File: src/rtl/mips_mem_pkg.sv
// rtl/mips_mem_pkg.sv - shared store-path encodings and lane widths
package mips_mem_pkg;

    typedef enum logic [1:0] {
        OP_SW  = 2'b00,
        OP_SH  = 2'b01,
        OP_SB  = 2'b10,
        OP_RSV = 2'b11
    } op_e;

    typedef enum logic [2:0] {
        ST_IDLE,
        ST_READ,
        ST_MERGE,
        ST_WRITE,
        ST_DONE
    } state_e;

    localparam int WORD_W = 32;
    localparam int HALF_W = 16;
    localparam int BYTE_W = 8;

endpackage

File: src/rtl/store_lane_merge.sv
// rtl/store_lane_merge.sv - splices truncated store data into an old memory word
import mips_mem_pkg::*;

module store_lane_merge (
    input  logic [WORD_W-1:0] old_word,
    input  logic [WORD_W-1:0] new_data,
    input  op_e               op,
    input  logic [1:0]        lane,
    output logic [WORD_W-1:0] merged
);

    // Little-endian lanes: byte k lives at bits 8k+7:8k
    always_comb begin
        merged = old_word;
        case (op)
            OP_SW: merged = new_data;
            OP_SH: begin
                if (lane[1])
                    merged[HALF_W +: HALF_W] = new_data[HALF_W-1:0];
                else
                    merged[0 +: HALF_W] = new_data[HALF_W-1:0];
            end
            OP_SB: merged[{lane, 3'b000} +: BYTE_W] = new_data[BYTE_W-1:0];
            default: merged = old_word;
        endcase
    end

endmodule

File: src/rtl/store_size_unit.sv
// rtl/store_size_unit.sv - word/half/byte store sequencer with read-modify-write
import mips_mem_pkg::*;

module store_size_unit #(
    parameter int MEM_LATENCY = 1
) (
    input  logic               clk,
    input  logic               reset,
    input  logic               start,
    input  logic [1:0]         op,
    input  logic [WORD_W-1:0]  addr,
    input  logic [WORD_W-1:0]  wdata_in,
    input  logic [WORD_W-1:0]  mem_rd_data,
    output logic [WORD_W-1:0]  mem_addr,
    output logic               mem_wr,
    output logic [WORD_W-1:0]  mem_wdata,
    output logic               busy,
    output logic               done,
    output logic               err
);

    localparam int CW = (MEM_LATENCY > 1) ? $clog2(MEM_LATENCY) : 1;
    localparam logic [CW-1:0] CNT_LOAD = CW'(MEM_LATENCY - 1);

    state_e            state;
    op_e               op_q;
    op_e               op_dec;
    logic [1:0]        lane_q;
    logic [WORD_W-1:0] data_q;
    logic [CW-1:0]     cnt;
    logic [WORD_W-1:0] merged;
    logic              bad;

    assign op_dec = op_e'(op);

    always_comb begin
        bad = (op_dec == OP_RSV)
           || (op_dec == OP_SH && addr[0])
           || (op_dec == OP_SW && addr[1:0] != 2'b00);
    end

    store_lane_merge u_merge (
        .old_word (mem_rd_data),
        .new_data (data_q),
        .op       (op_q),
        .lane     (lane_q),
        .merged   (merged)
    );

    always_ff @(posedge clk or posedge reset) begin
        if (reset) begin
            state     <= ST_IDLE;
            op_q      <= OP_SW;
            lane_q    <= 2'b00;
            data_q    <= '0;
            cnt       <= '0;
            mem_addr  <= '0;
            mem_wdata <= '0;
            mem_wr    <= 1'b0;
            busy      <= 1'b0;
            done      <= 1'b0;
            err       <= 1'b0;
        end else begin
            case (state)
                ST_IDLE: begin
                    if (start) begin
                        op_q     <= op_dec;
                        lane_q   <= addr[1:0];
                        data_q   <= wdata_in;
                        mem_addr <= {addr[WORD_W-1:2], 2'b00};
                        busy     <= 1'b1;
                        if (bad) begin
                            state <= ST_DONE;
                            done  <= 1'b1;
                            err   <= 1'b1;
                        end else if (op_dec == OP_SW) begin
                            state     <= ST_WRITE;
                            mem_wdata <= wdata_in;
                            mem_wr    <= 1'b1;
                        end else begin
                            state <= ST_READ;
                            cnt   <= CNT_LOAD;
                        end
                    end
                end
                // Hold READ until the memory word has had MEM_LATENCY cycles to arrive
                ST_READ: begin
                    if (cnt == '0)
                        state <= ST_MERGE;
                    else
                        cnt <= cnt - 1'b1;
                end
                ST_MERGE: begin
                    mem_wdata <= merged;
                    mem_wr    <= 1'b1;
                    state     <= ST_WRITE;
                end
                ST_WRITE: begin
                    mem_wr <= 1'b0;
                    done   <= 1'b1;
                    state  <= ST_DONE;
                end
                ST_DONE: begin
                    done  <= 1'b0;
                    err   <= 1'b0;
                    busy  <= 1'b0;
                    state <= ST_IDLE;
                end
                default: state <= ST_IDLE;
            endcase
        end
    end

endmodule

File: config.mk
export PLATFORM = asap7
export DESIGN_NAME = store_size_unit
export DESIGN_NICKNAME = d
export VERILOG_FILES = /design/src/rtl/mips_mem_pkg.sv /design/src/rtl/store_lane_merge.sv /design/src/rtl/store_size_unit.sv
export SDC_FILE = /design/constraint.sdc
export NUM_CORES = 1
export LEC_CHECK = 0
export BUFFER_PORTS_ARGS = -buffer_cell BUFx2_ASAP7_75t_R
export CORE_ASPECT_RATIO = 0.5
export CORE_MARGIN = 3
export CORE_UTILIZATION = 55
export CORNER = BC
export DETAILED_ROUTE_END_ITERATION = 16
export PLACE_DENSITY = 0.9
export SKIP_CTS_REPAIR_TIMING = 1
export SYNTH_ARGS = -nofsm -noshare
export SYNTH_HDL_FRONTEND = slang
export SYNTH_SLANG_ARGS = --single-unit
File: constraint.sdc
# times in ps, capacitances in fF
create_clock -name clk -period 680 [get_ports clk]
set_clock_uncertainty 10 [all_clocks]
set_input_delay 136 -clock clk [delete_from_list [all_inputs] [get_ports clk]]
set_output_delay 136 -clock clk [all_outputs]
set_load 0.5 [all_outputs]
# Yosys cells after proc, flatten, opt, wreduce, memory -nomap -nowiden
# Cells that the tools add are included.
# totals
regBits,106
input_bits,101
out_inout_bits,68
wordCells,78
# classes
addsub,2
n_eq_ne,14
shift,2
mux,28
reduce_logical,21
# op_table
operator,count
32-bit two-way mux,3
32-bit case mux with 3 select lines,1
32-bit case mux with 2 select lines,1
32-bit bitwise mux,1
16-bit two-way mux,2
"8-bit by 7-bit variable shift with 32-bit output, first input constant",1
8-bit by 7-bit indexed part select with 32-bit output,1
"2-bit inequality test, second input constant",6
3-bit case mux with 4 select lines,1
4-bit AND reduction,3
1-bit two-way mux,10
3-bit two-way mux,3
2-bit nonzero test,4
5-bit negator with 7-bit output,1
"3-bit by 2-bit equality test with 1-bit output, second input constant",2
1-bit case mux with 2 select lines,3
1-bit case mux with 3 select lines,2
2-bit AND reduction,3
3-bit AND reduction,2
3-bit nonzero test,2
"2-bit by 1-bit equality test with 1-bit output, second input constant",2
"2-bit equality test, second input constant",2
2-bit zero test,2
"3-bit by 1-bit equality test with 1-bit output, second input constant",1
other kinds (6),8

# Logic depth before layout (Yosys ltp)
# Gate-level depths: netlist of the first run.
# logic_depth
ltp_word,7
depth_mapped,8
mapped_depth_nobuf,5

# Hierarchy
# From an unflattened synthesis of the first run, not the netlist that was laid out.
# hier_totals
cells_unflattened,632
hier_area_um2,86.095
# by_module_without_submodules
module,n_inst,cells_per_inst,area_each_um2,seq_area_each_um2
store_size_unit,1,545,75.670,39.803
store_lane_merge,1,87,10.425,0.000

# Worst setup path before layout of the first run
# No wires, ideal clock.
# synth_timing
path_kind,input -> register
from,input port start
to,register mem_wdata[2]
setup_time_ps,15.5
t_arrival_ps,254.0
t_required_ps,654.5
path_slack_ps,400.5
cell_stages,7
n_path_buf,3
cell_sequence,BUFx2 -> AND2x2 -> AO31x2 -> BUFx3 -> BUFx4f -> OAI21x1 -> OAI22x1
# synth_between
elab_chain_cells,2
# synth_rtl
item,line,rtl
start: declaration,store_size_unit.sv:9,"input logic start,"
2-bit inequality test (no source line),-,
4-bit AND reduction (no source line),-,
end signal: assignment,store_size_unit.sv:78,mem_wdata <= wdata_in;
end signal: assignment,store_size_unit.sv:94,mem_wdata <= merged;
end: declaration,store_size_unit.sv:16,"output logic [WORD_W-1:0] mem_wdata,"
# No other way between the ends.
# A chain may end at the register's enable or synchronous reset.

# Worst setup path in the final report of the first run
# layout_timing
from,register state[1]
to,register data_q[11]
# layout_between
elab_chain_cells,2
# layout_rtl
item,line,rtl
start: declaration,store_size_unit.sv:25,state_e state;
start signal: assignment,store_size_unit.sv:52,state <= ST_IDLE;
start signal: assignment,store_size_unit.sv:73,state <= ST_DONE;
start signal: assignment,store_size_unit.sv:77,state <= ST_WRITE;
3-bit zero test,store_size_unit.sv:64,case (state)
2-bit AND reduction (no source line),-,
end signal: assignment,store_size_unit.sv:69,data_q <= wdata_in;
end: declaration,store_size_unit.sv:29,logic [WORD_W-1:0] data_q;
# No other way between the ends.

==> results of run 1 <==
-- state kept, by name, indices dropped and copies added (netlist names) --
name / flops
busy: 1
data_q: 32
done: 1
err: 1
lane_q: 2
mem_addr: 30
mem_wdata: 32
mem_wr: 1
op_q: 2
state: 3
-- routing by layer --
layer / wire length, um / global-route usage (%) / vias to the layer above / part of all wire (%)
M2: 670 / 14.6 / 3499 / 30
M1: - / - / 2371 / -
M7: 0 / 0 / - / 0
M4: 376 / 4.62 / 149 / 17
M5: 281 / 5.58 / 4 / 12
M6: 1 / 0 / 0 / 0.044
M3: 930 / 13.0 / 599 / 41
-- power by group --
part	internal, mW	leakage (nW)	switching, mW
clock	0.0413	1.27	0.0891
combinational	0.375	33.5	0.352
sequential	0.413	12.7	0.110
-- cell type report --
class,instances,area (sq um)
clock inverter,7,1.15
multi-input combinational,341,36.4
fill,747,45.3
tap,62,1.81
sequential,105,39.8
timing repair buffer,169,12.4
inverter,97,4.39
tie,107,4.68
clock buffer,9,0.919
-- cell usage in the layout (no fill, tap or decap), types with 3 or more instances in the layout --
| cell type | n |
|---|---|
| INVx1 | 93 |
| AO21x1 | 50 |
| OR5x1 | 4 |
| OR3x1 | 5 |
| AND3x1 | 4 |
| OA211x2 | 31 |
| NAND2x1 | 49 |
| NOR2x1 | 5 |
| OR2x2 | 6 |
| AO221x1 | 8 |
| DFFASRHQNx1 | 105 |
| OAI21x1 | 29 |
| BUFx2 | 166 |
| TIEHIx1 | 105 |
| INVx2 | 3 |
| OA21x2 | 93 |
| AOI22x1 | 4 |
| AO22x1 | 4 |
| AND2x2 | 3 |
| AOI21x1 | 5 |
| OAI22x1 | 24 |
| BUFx4 | 9 |
| INVx5 | 4 |
-- final timing paths --
path | from | to | cells after the start
worst max-delay path | state[1]$_DFFE_PP0P_ | data_q[11]$_DFFE_PP0P_ | 5
worst min register to register | mem_wdata[0]$_DFFE_PP0P_ | mem_wdata[0]$_DFFE_PP0P_ | 1
min in group asynchronous | reset | mem_addr[30]$_DFFE_PP0P_ | 2
worst min-delay path | mem_wdata[0]$_DFFE_PP0P_ | mem_wdata[0]$_DFFE_PP0P_ | 1
worst max register to register | state[1]$_DFFE_PP0P_ | data_q[11]$_DFFE_PP0P_ | 5
max in group asynchronous | reset | mem_wdata[19]$_DFFE_PP0P_ | 3
-- kinds of logic after synthesis --
| family | count (synthesis) | share of synthesized area [%] |
|---|---|---|
| AO/OA/AOI/OAI | 252 | 32.7 |
| XOR/XNOR | 1 | 0.188 |
| buffers and inverters | 144 | 10.4 |
| flip-flops | 105 | 46.8 |
| other | 2 | 0.103 |
| AND/OR/NAND/NOR | 88 | 9.80 |
-- through the flow --
stage          cell area [sq um]  cells  hold slack, ps
2_1_floorplan               89.7    697            27.2
5_1_grt                      102    897            29.7
3_3_place_gp                99.5    881            28.3
3_5_place_dp                99.5    881            28.6
6_report                     102    897            28.8
4_1_cts                      102    897            28.9
==> flow_metrics.tcl, run 1 <==
set metrics [dict create \
    worst-path-max-fanout 70 \
    critical-path-slowest-cell "NAND2x2" \
    synth_area_per_cell_sq_um 0.144 \
    netlist_area_sq_um 85.1 \
    start_kind "flip-flop" \
    avgViaCountPerCell 7.38 \
    ys_ff_latch 105 \
    cap_violations 0 \
    post-route-period-util_pct 65.7 \
    finalNetCount 931 \
    synth-main-ff-cell "DFFASRHQNx1" \
    peakVddDrop_v 0.00455 \
    cts_tree "done" \
    io_buffers 166 \
    die_area_sq_um 349 \
    worstSkewPairLatency_ps 51 \
    crit_path_max_incr_delay_ps 142 \
    grt_pass1_vias 5971 \
    setup_ws_ps 233 \
    synthToLayoutAreaGrowth_pct 19.4 \
    io_pins 169 \
    fin_crit_ps 447 \
    relSlewSlack_pct 22.9 \
    globalRouteOverflowTotal 0 \
    start_util_pct 57.9 \
    power_mw 1.38 \
    routedWlPerCell_um 2.52 \
    ys_top_cells_by_count "DFFASRHQNx1, INVx1, OA21x2" \
    drive_gt1_share_pct 40.2 \
    ys_seq_area_share_pct 46.8 \
    clkSinkCount 105 \
    setup.worst_path.class "flip-flop to flip-flop" \
    die_w_um 23.6 \
    yosysUniqueCellTypes 38 \
    worstPathArrival_ps 475 \
    diodes 0 \
    finalHoldViolations 0 \
    setup_viol 0 \
    clock-root-buffer "BUFx4" \
    yosysMostFrequentCell "DFFASRHQNx1" \
    cts.htree.levels 3 \
    clockBufferDepth 2 \
    wl_um 2260 \
    fp-row-count 31 \
    place_ws_ps 242 \
    utilization_pct 69.2 \
    outcome "finished clean" \
    fp.dieH_um 14.8 \
    grt_max_degree 71 \
    end_kind "flip-flop" \
    dr.pass1.iters 4 \
    static-leakage-power_nw 47.4 \
    cts_buffers 9 \
    hold_class "flip-flop to flip-flop" \
    core_sq_um 147 \
    finalMaxSlewViolations 0 \
    ys.warnings.count 1 \
    synth_area_leader_cell "DFFASRHQNx1" \
    dp_hpwl_um 1790 \
    path_delay_family "simple AND/OR/NAND/NOR gates" \
    synth.area.top_cells "DFFASRHQNx1, OA21x2, AO21x1" \
    ant_nets 0 \
    required_ps 708 \
    powerDensity_nw_per_um2 13600 \
    async_reset_ff_share_pct 100 \
    clk_pin_slew_ps 25 \
    clock.fmax_mhz 2240 \
    gp_congestion 0.569 \
    vias 6622 \
    worst-path-buf-inv 2 \
    drc 0 \
    synth_top_area_share_pct 46.8 \
    globalRouteTotalUtil_pct 7.58 \
    worstPathCellList "NAND3x2 > INVx1 > NAND2x2 > BUFx3 > OA21x2" \
    first_iter_violations 178 \
    worst_slew_pin_slew_ps 247 \
    grt_setup_unrepaired "false" \
    tns_ps 0 \
    r2r_slack_ps 233 \
    grt_pass1_wl_um 3330 \
    syn_inst 592 \
]
(Power assumes the default switching activity.)
==> run 2: changes to the inputs <==
--- a/config.mk
+++ b/config.mk
@@ -8,10 +8,10 @@
 export BUFFER_PORTS_ARGS = -buffer_cell BUFx2_ASAP7_75t_R
 export CORE_ASPECT_RATIO = 0.5
 export CORE_MARGIN = 3
-export CORE_UTILIZATION = 55
+export CORE_UTILIZATION = 49
 export CORNER = BC
 export DETAILED_ROUTE_END_ITERATION = 16
-export PLACE_DENSITY = 0.9
+export PLACE_DENSITY = 0.85
 export SKIP_CTS_REPAIR_TIMING = 1
 export SYNTH_ARGS = -nofsm -noshare
 export SYNTH_HDL_FRONTEND = slang
==> constraint.sdc (replaced) <==
# times in ps, capacitances in fF
create_clock -name clk -period 390 [get_ports clk]
set_clock_uncertainty 10 [all_clocks]
set_input_delay 78 -clock clk [delete_from_list [all_inputs] [get_ports clk]]
set_output_delay 78 -clock clk [all_outputs]
set_load 0.5 [all_outputs]
==> run 2 against run 1 <==
- total power rose by 77%
- sequential share of layout area down 0.38 points
- largest cell class unchanged
- combinational power grew 75%
- clock power rose by 100%
- register-to-register slack got worse by 120 ps
- sequential cell count stayed put
- critical path type unchanged
- count of clock-buffer cells in the layout grew 7
==> flow_metrics.tcl, run 2 (synthesis gave the netlist of run 1 again) <==
set metrics [dict create \
    routedWlPerCell_um 2.57 \
    end_kind "flip-flop" \
    cts.htree.levels 3 \
    p_int_mw 1.50 \
    outcome "finished clean" \
    whs_path_depth 2 \
    post-route-period-util_pct 69.8 \
    static-leakage-power_nw 48.8 \
    final_cell_mix "BUFx2, DFFASRHQNx1, TIEHIx1" \
    wl_um 2340 \
    hold_class "input port to flip-flop" \
    wl_m3_um 1020 \
    powerDensity_nw_per_um2 23800 \
    gp_congestion 0.567 \
    core_sq_um 166 \
    drc 0 \
    worstPathArrival_ps 298 \
    grt_pass1_vias 6094 \
    cts_tree "done" \
    p_sw_mw 0.945 \
    fin_crit_ps 272 \
    power_mw 2.45 \
    clk_pin_slew_ps 23 \
    io_pins 169 \
    setup.worst_path.class "flip-flop to flip-flop" \
    drive_gt1_share_pct 40.7 \
    synthToLayoutAreaGrowth_pct 20.6 \
    grt_setup_unrepaired "false" \
    final_common_cell "BUFx2" \
    die_area_sq_um 377 \
    nFillCells 874 \
    rr_worst_depth 6 \
    globalRouteOverflowTotal 0 \
    relSlewSlack_pct 58.1 \
    peakVddDrop_v 0.00639 \
    switching_share_pct 38.6 \
    fin_hold_ws_ps 29.0 \
    die_w_um 24.6 \
    clockBufferDepth 2 \
    cap_violations 0 \
    finalHoldViolations 0 \
    dp_hpwl_um 1860 \
    globalRouteTotalUtil_pct 7.28 \
    diodes 0 \
    required_ps 416 \
    worst-path-max-fanout 59 \
    m2Wirelength_um 663 \
    fp-row-count 33 \
    vias 6701 \
    grt_max_degree 60 \
    p_clk_share_pct 10.8 \
    tns_ps 0 \
    finalNetCount 938 \
    clock-root-buffer "BUFx4" \
    clock.fmax_mhz 3680 \
    setup_viol 0 \
    combPwrFrac_pct 51.7 \
    first_iter_violations 250 \
    io_buffers 166 \
    m4_wirelength_um 346 \
    cts_buffers 9 \
    ant_nets 0 \
    worst_slew_pin_slew_ps 134 \
    grt_pass1_wl_um 3430 \
    avgViaCountPerCell 7.38 \
    worstSkewPairLatency_ps 51 \
    finalMaxSlewViolations 0 \
    seq_power_share_pct 37.4 \
    fp.dieH_um 15.3 \
    clkSinkCount 105 \
    top_regs "data_q: 32 flops, mem_wdata: 32 flops, mem_addr: 30 flops" \
    start_kind "flip-flop" \
    start_util_pct 51.4 \
    dr.pass1.iters 4 \
]
run 2: worst paths after layout:
check                                       endpoint                 startpoint  slack, ps
max reg2reg                mem_wdata[27]$_DFFE_PP0P_       state[2]$_DFFE_PP0P_        118
min                         mem_addr[16]$_DFFE_PP0P_                   addr[16]         29
max                        mem_wdata[27]$_DFFE_PP0P_       state[2]$_DFFE_PP0P_        118
min reg2reg                mem_wdata[20]$_DFFE_PP0P_  mem_wdata[20]$_DFFE_PP0P_         29
min in group asynchronous   mem_addr[16]$_DFFE_PP0P_                      reset         43
max in group asynchronous  mem_wdata[15]$_DFFE_PP0P_                      reset        243
run 2: power groups by stage:
stage | Combinational (mW) | Clock, mW | Sequential [mW]
2_1_floorplan | 1.11 | 0 | 0.853
3_3_place_gp | 1.25 | 0 | 0.922
3_5_place_dp | 1.27 | 0 | 0.923
4_1_cts | 1.27 | 0.265 | 0.912
5_1_grt | 1.33 | 0.279 | 0.926
6_report | 1.27 | 0.265 | 0.916
run 2: cell type report:
type / count / area, sq um / share of cell area (%)
Sequential cell: 105 / 39.8 / 38.8
Clock buffer: 16 / 2.11 / 2.06
Tap cell: 66 / 1.92 / 1.88
Timing Repair Buffer: 176 / 13.3 / 12.9
Tie cell: 107 / 4.68 / 4.56
Multi-Input combinational cell: 341 / 36.4 / 35.5
Inverter: 97 / 4.39 / 4.28
run 2: per-layer routing:
metal | GRT usage (%) | share of wire, % | vias up
M7 | 0 | 0 | -
M5 | 5.55 | 13 | 7
M6 | 0 | 0.086 | 0
M1 | - | - | 2385
M2 | 13.4 | 28 | 3591
M4 | 3.96 | 15 | 158
M3 | 13.3 | 44 | 560
run 2: per-stage QoR:
stage                     std cells  util, %  instance area (sq um)  setup slack (ps)
after CTS                       908     62.0                    103               124
after floorplan                 697        -                   89.7               109
after global routing            908     62.0                    103               103
final                           908     62.0                    103               118
after detailed placement        892     60.7                    100               127
after global placement          892     60.7                    100               131
run 2: critical path, stage by stage (launching register included):
cell         delay [ps]
DFFASRHQNx1          78
NAND2x2              26
NOR2x2               12
BUFx6f               33
OA211x2              47
OA211x2              29
OAI22x1              11
==> run 3: changes to the inputs <==
--- a/config.mk
+++ b/config.mk
@@ -5,10 +5,11 @@
 export SDC_FILE = /design/constraint.sdc
 export NUM_CORES = 1
 export LEC_CHECK = 0
+export ABC_AREA = 1
 export BUFFER_PORTS_ARGS = -buffer_cell BUFx2_ASAP7_75t_R
 export CORE_ASPECT_RATIO = 0.5
 export CORE_MARGIN = 3
-export CORE_UTILIZATION = 49
+export CORE_UTILIZATION = 50
 export CORNER = BC
 export DETAILED_ROUTE_END_ITERATION = 16
 export PLACE_DENSITY = 0.85
==> constraint.sdc (replaced) <==
# times in ps, capacitances in fF
create_clock -name clk -period 220 [get_ports clk]
set_clock_uncertainty 10 [all_clocks]
set_input_delay 44 -clock clk [delete_from_list [all_inputs] [get_ports clk]]
set_output_delay 44 -clock clk [all_outputs]
set_load 0.5 [all_outputs]
==> run 3 against run 2 <==
- final area increased by 19%
- critical path depth down 1
- worst hold slack got worse by 27 ps
- via count grew 13%
- critical endpoint is now mem_addr[21]$_DFFE_PP0P_
- largest power group unchanged
==> flow_metrics.tcl, run 3 <==
set metrics [dict create \
    outcome "finished clean" \
    synth-main-ff-cell "DFFASRHQNx1" \
    yosysMostFrequentCell "NOR2x1" \
    dr.pass1.iters 4 \
    tns_ps 0 \
    nFillCells 923 \
    cts_tree "done" \
    final_common_cell "BUFx2" \
    clock.fmax_mhz 4690 \
    ys_top_cells_by_count "NOR2x1, DFFASRHQNx1, INVx1" \
    core_sq_um 185 \
    r2r-end "mem_addr[21]$_DFFE_PP0P_" \
    grt_setup_unrepaired "false" \
    setup_viol 0 \
    synth.area.top_cells "DFFASRHQNx1, NOR2x1, AO21x1" \
    top_regs "data_q: 32 flops, mem_wdata: 32 flops, mem_addr: 30 flops" \
    start_util_pct 52.0 \
    clockBufferDepth 2 \
    die_area_sq_um 405 \
    post-route-period-util_pct 97.0 \
    worstSkewPairLatency_ps 52 \
    required_ps 249 \
    cp-startpoint "state[1]$_DFFE_PP0P_" \
    wl_um 2570 \
    powerDensity_nw_per_um2 39400 \
    placed_cells 1062 \
    grt_max_degree 57 \
    routedWlPerCell_um 2.24 \
    cap_violations 0 \
    synth_top_area_share_pct 41.3 \
    syn_inst 731 \
    worst-path-max-fanout 41 \
    cts.htree.levels 3 \
    worstPathArrival_ps 242 \
    synthToLayoutAreaGrowth_pct 26.4 \
    wl_m3_um 1180 \
    setup.worst_path.class "flip-flop to flip-flop" \
    finalHoldViolations 0 \
    setup_ws_ps 6.62 \
    yosysUniqueCellTypes 26 \
    relSlewSlack_pct 68.8 \
    fp.dieH_um 15.8 \
    dp_hpwl_um 2010 \
    vias 7595 \
    worstReg2RegStart "state[1]$_DFFE_PP0P_" \
    finalMaxSlewViolations 0 \
    clkSinkCount 105 \
    ys.warnings.count 1 \
    synth_area_per_cell_sq_um 0.132 \
    cts_buffers 9 \
    rr_worst_depth 5 \
    multi_input_area_sq_um 48.1 \
    avgViaCountPerCell 6.62 \
    m2Wirelength_um 755 \
    drive_gt1_share_pct 31.8 \
    peakVddDrop_v 0.0113 \
    ys_seq_area_share_pct 41.3 \
    static-leakage-power_nw 59.2 \
    hold_class "input port to async pin" \
    end_kind "flip-flop" \
    start_kind "flip-flop" \
    fp-row-count 35 \
    synth_area_leader_cell "DFFASRHQNx1" \
    clock-root-buffer "BUFx4" \
    gp_congestion 0.552 \
    grt_use_m2_pct 13.9 \
    io_buffers 166 \
    grt_pass1_vias 6778 \
    grt.busiest_layer "M2" \
    ys_ff_latch 105 \
    m4_wirelength_um 374 \
    seqCellArea_sq_um 39.8 \
    netlist_area_sq_um 96.3 \
    drc 0 \
    first_iter_violations 156 \
    diodes 0 \
    grt_util_m4_pct 4.18 \
    async_reset_ff_share_pct 100 \
    finalNetCount 1173 \
    die_w_um 25.6 \
    ant_nets 0 \
    globalRouteOverflowTotal 0 \
    grt_pass1_wl_um 3690 \
    final_cell_mix "BUFx2, NOR2x1, DFFASRHQNx1, TIEHIx1, INVx1" \
    m3_usage_pct 13.4 \
    globalRouteTotalUtil_pct 7.27 \
    fin_crit_ps 213 \
    io_pins 169 \
    place_ws_ps 5.52 \
    r2r_slack_ps 7 \
    clk_pin_slew_ps 23 \
    worst_slew_pin_slew_ps 99.7 \
    finalNonFillerCells 1147 \
]
[run 3: cell types whose count changed in the layout (fill, tap and decap cells not counted), moves of 10 or more]
cell     delta
NOR2x1    +121
OA21x2     -86
BUFx2      +63
AO21x1     +46
OAI21x1    +40
OA211x2    -31
NAND3x1    +27
AOI21x1    +25
OAI22x1    -23
OR2x2      +21
BUFx3      +18
AND2x2     +10
NAND2x1    +10
[run 3: report_power, final]
part	total [mW]	switching (mW)	internal, mW	leakage (nW)
combinational	2.88	1.66	1.23	45.9
sequential	1.52	0.288	1.23	12.1
clock	0.396	0.255	0.141	1.24
total	4.80	2.20	2.60	59.2
[run 3: cells by family after synthesis]
kind of cell    count (synthesis)  share of synthesized area (%)
flops                         105                           41.3
compound gates                203                           21.6
simple gates                  272                           28.0
xor+xnor                        2                          0.333
other cells                     2                         0.0908
buf+inv                       147                           8.61
[run 3: critical path, stage by stage, from the launching register on]
cell,delay [ps]
DFFASRHQNx1,60
NAND3x2,28
NOR2x2,25
BUFx6f,26
NOR2x1,16
AO21x1,14
[run 3: cell type report]
| cell class | count | share of cell area (%) |
|---|---|---|
| Clock buffer | 11 | 0.959 |
| Clock inverter | 5 | 0.383 |
| Inverter | 106 | 3.89 |
| Multi-Input combinational cell | 477 | 39.5 |
| Sequential cell | 105 | 32.7 |
| Tap cell | 70 | 1.68 |
| Tie cell | 107 | 3.85 |
| Timing Repair Buffer | 266 | 17.0 |
[run 3: how the worst max path moves through the flow]
stage	endpoint	slack [ps]	depth (start not counted)
2_1_floorplan	mem_wdata[25]$_DFFE_PP0P_	9	7
3_3_place_gp	data_q[17]$_DFFE_PP0P_	11	5
3_5_place_dp	mem_addr[22]$_DFFE_PP0P_	6	5
4_1_cts	data_q[17]$_DFFE_PP0P_	1	5
5_1_grt	mem_wdata[26]$_DFFE_PP0P_	0.9	9
6_report	mem_addr[21]$_DFFE_PP0P_	7	5
[run 3: per-layer routing]
layer,vias to the layer above,part of all wire [%]
M7,-,0
M6,0,0
M5,2,10
M4,148,15
M3,576,46
M2,3997,29
M1,2872,-
[run 3: metrics by stage]
| stage | utilization (%) | hold WS (ps) | power [mW] | cell area, sq um |
|---|---|---|---|---|
| floorplan | - | 28.2 | 3.76 | 101 |
| global placement | 62.0 | 29.7 | 4.32 | 115 |
| detailed placement | 62.0 | 29.9 | 4.36 | 115 |
| CTS | 62.9 | -8.59 | 4.74 | 116 |
| global route | 65.7 | 0.115 | 4.98 | 122 |
| finish | 65.7 | 2.30 | 4.80 | 122 |
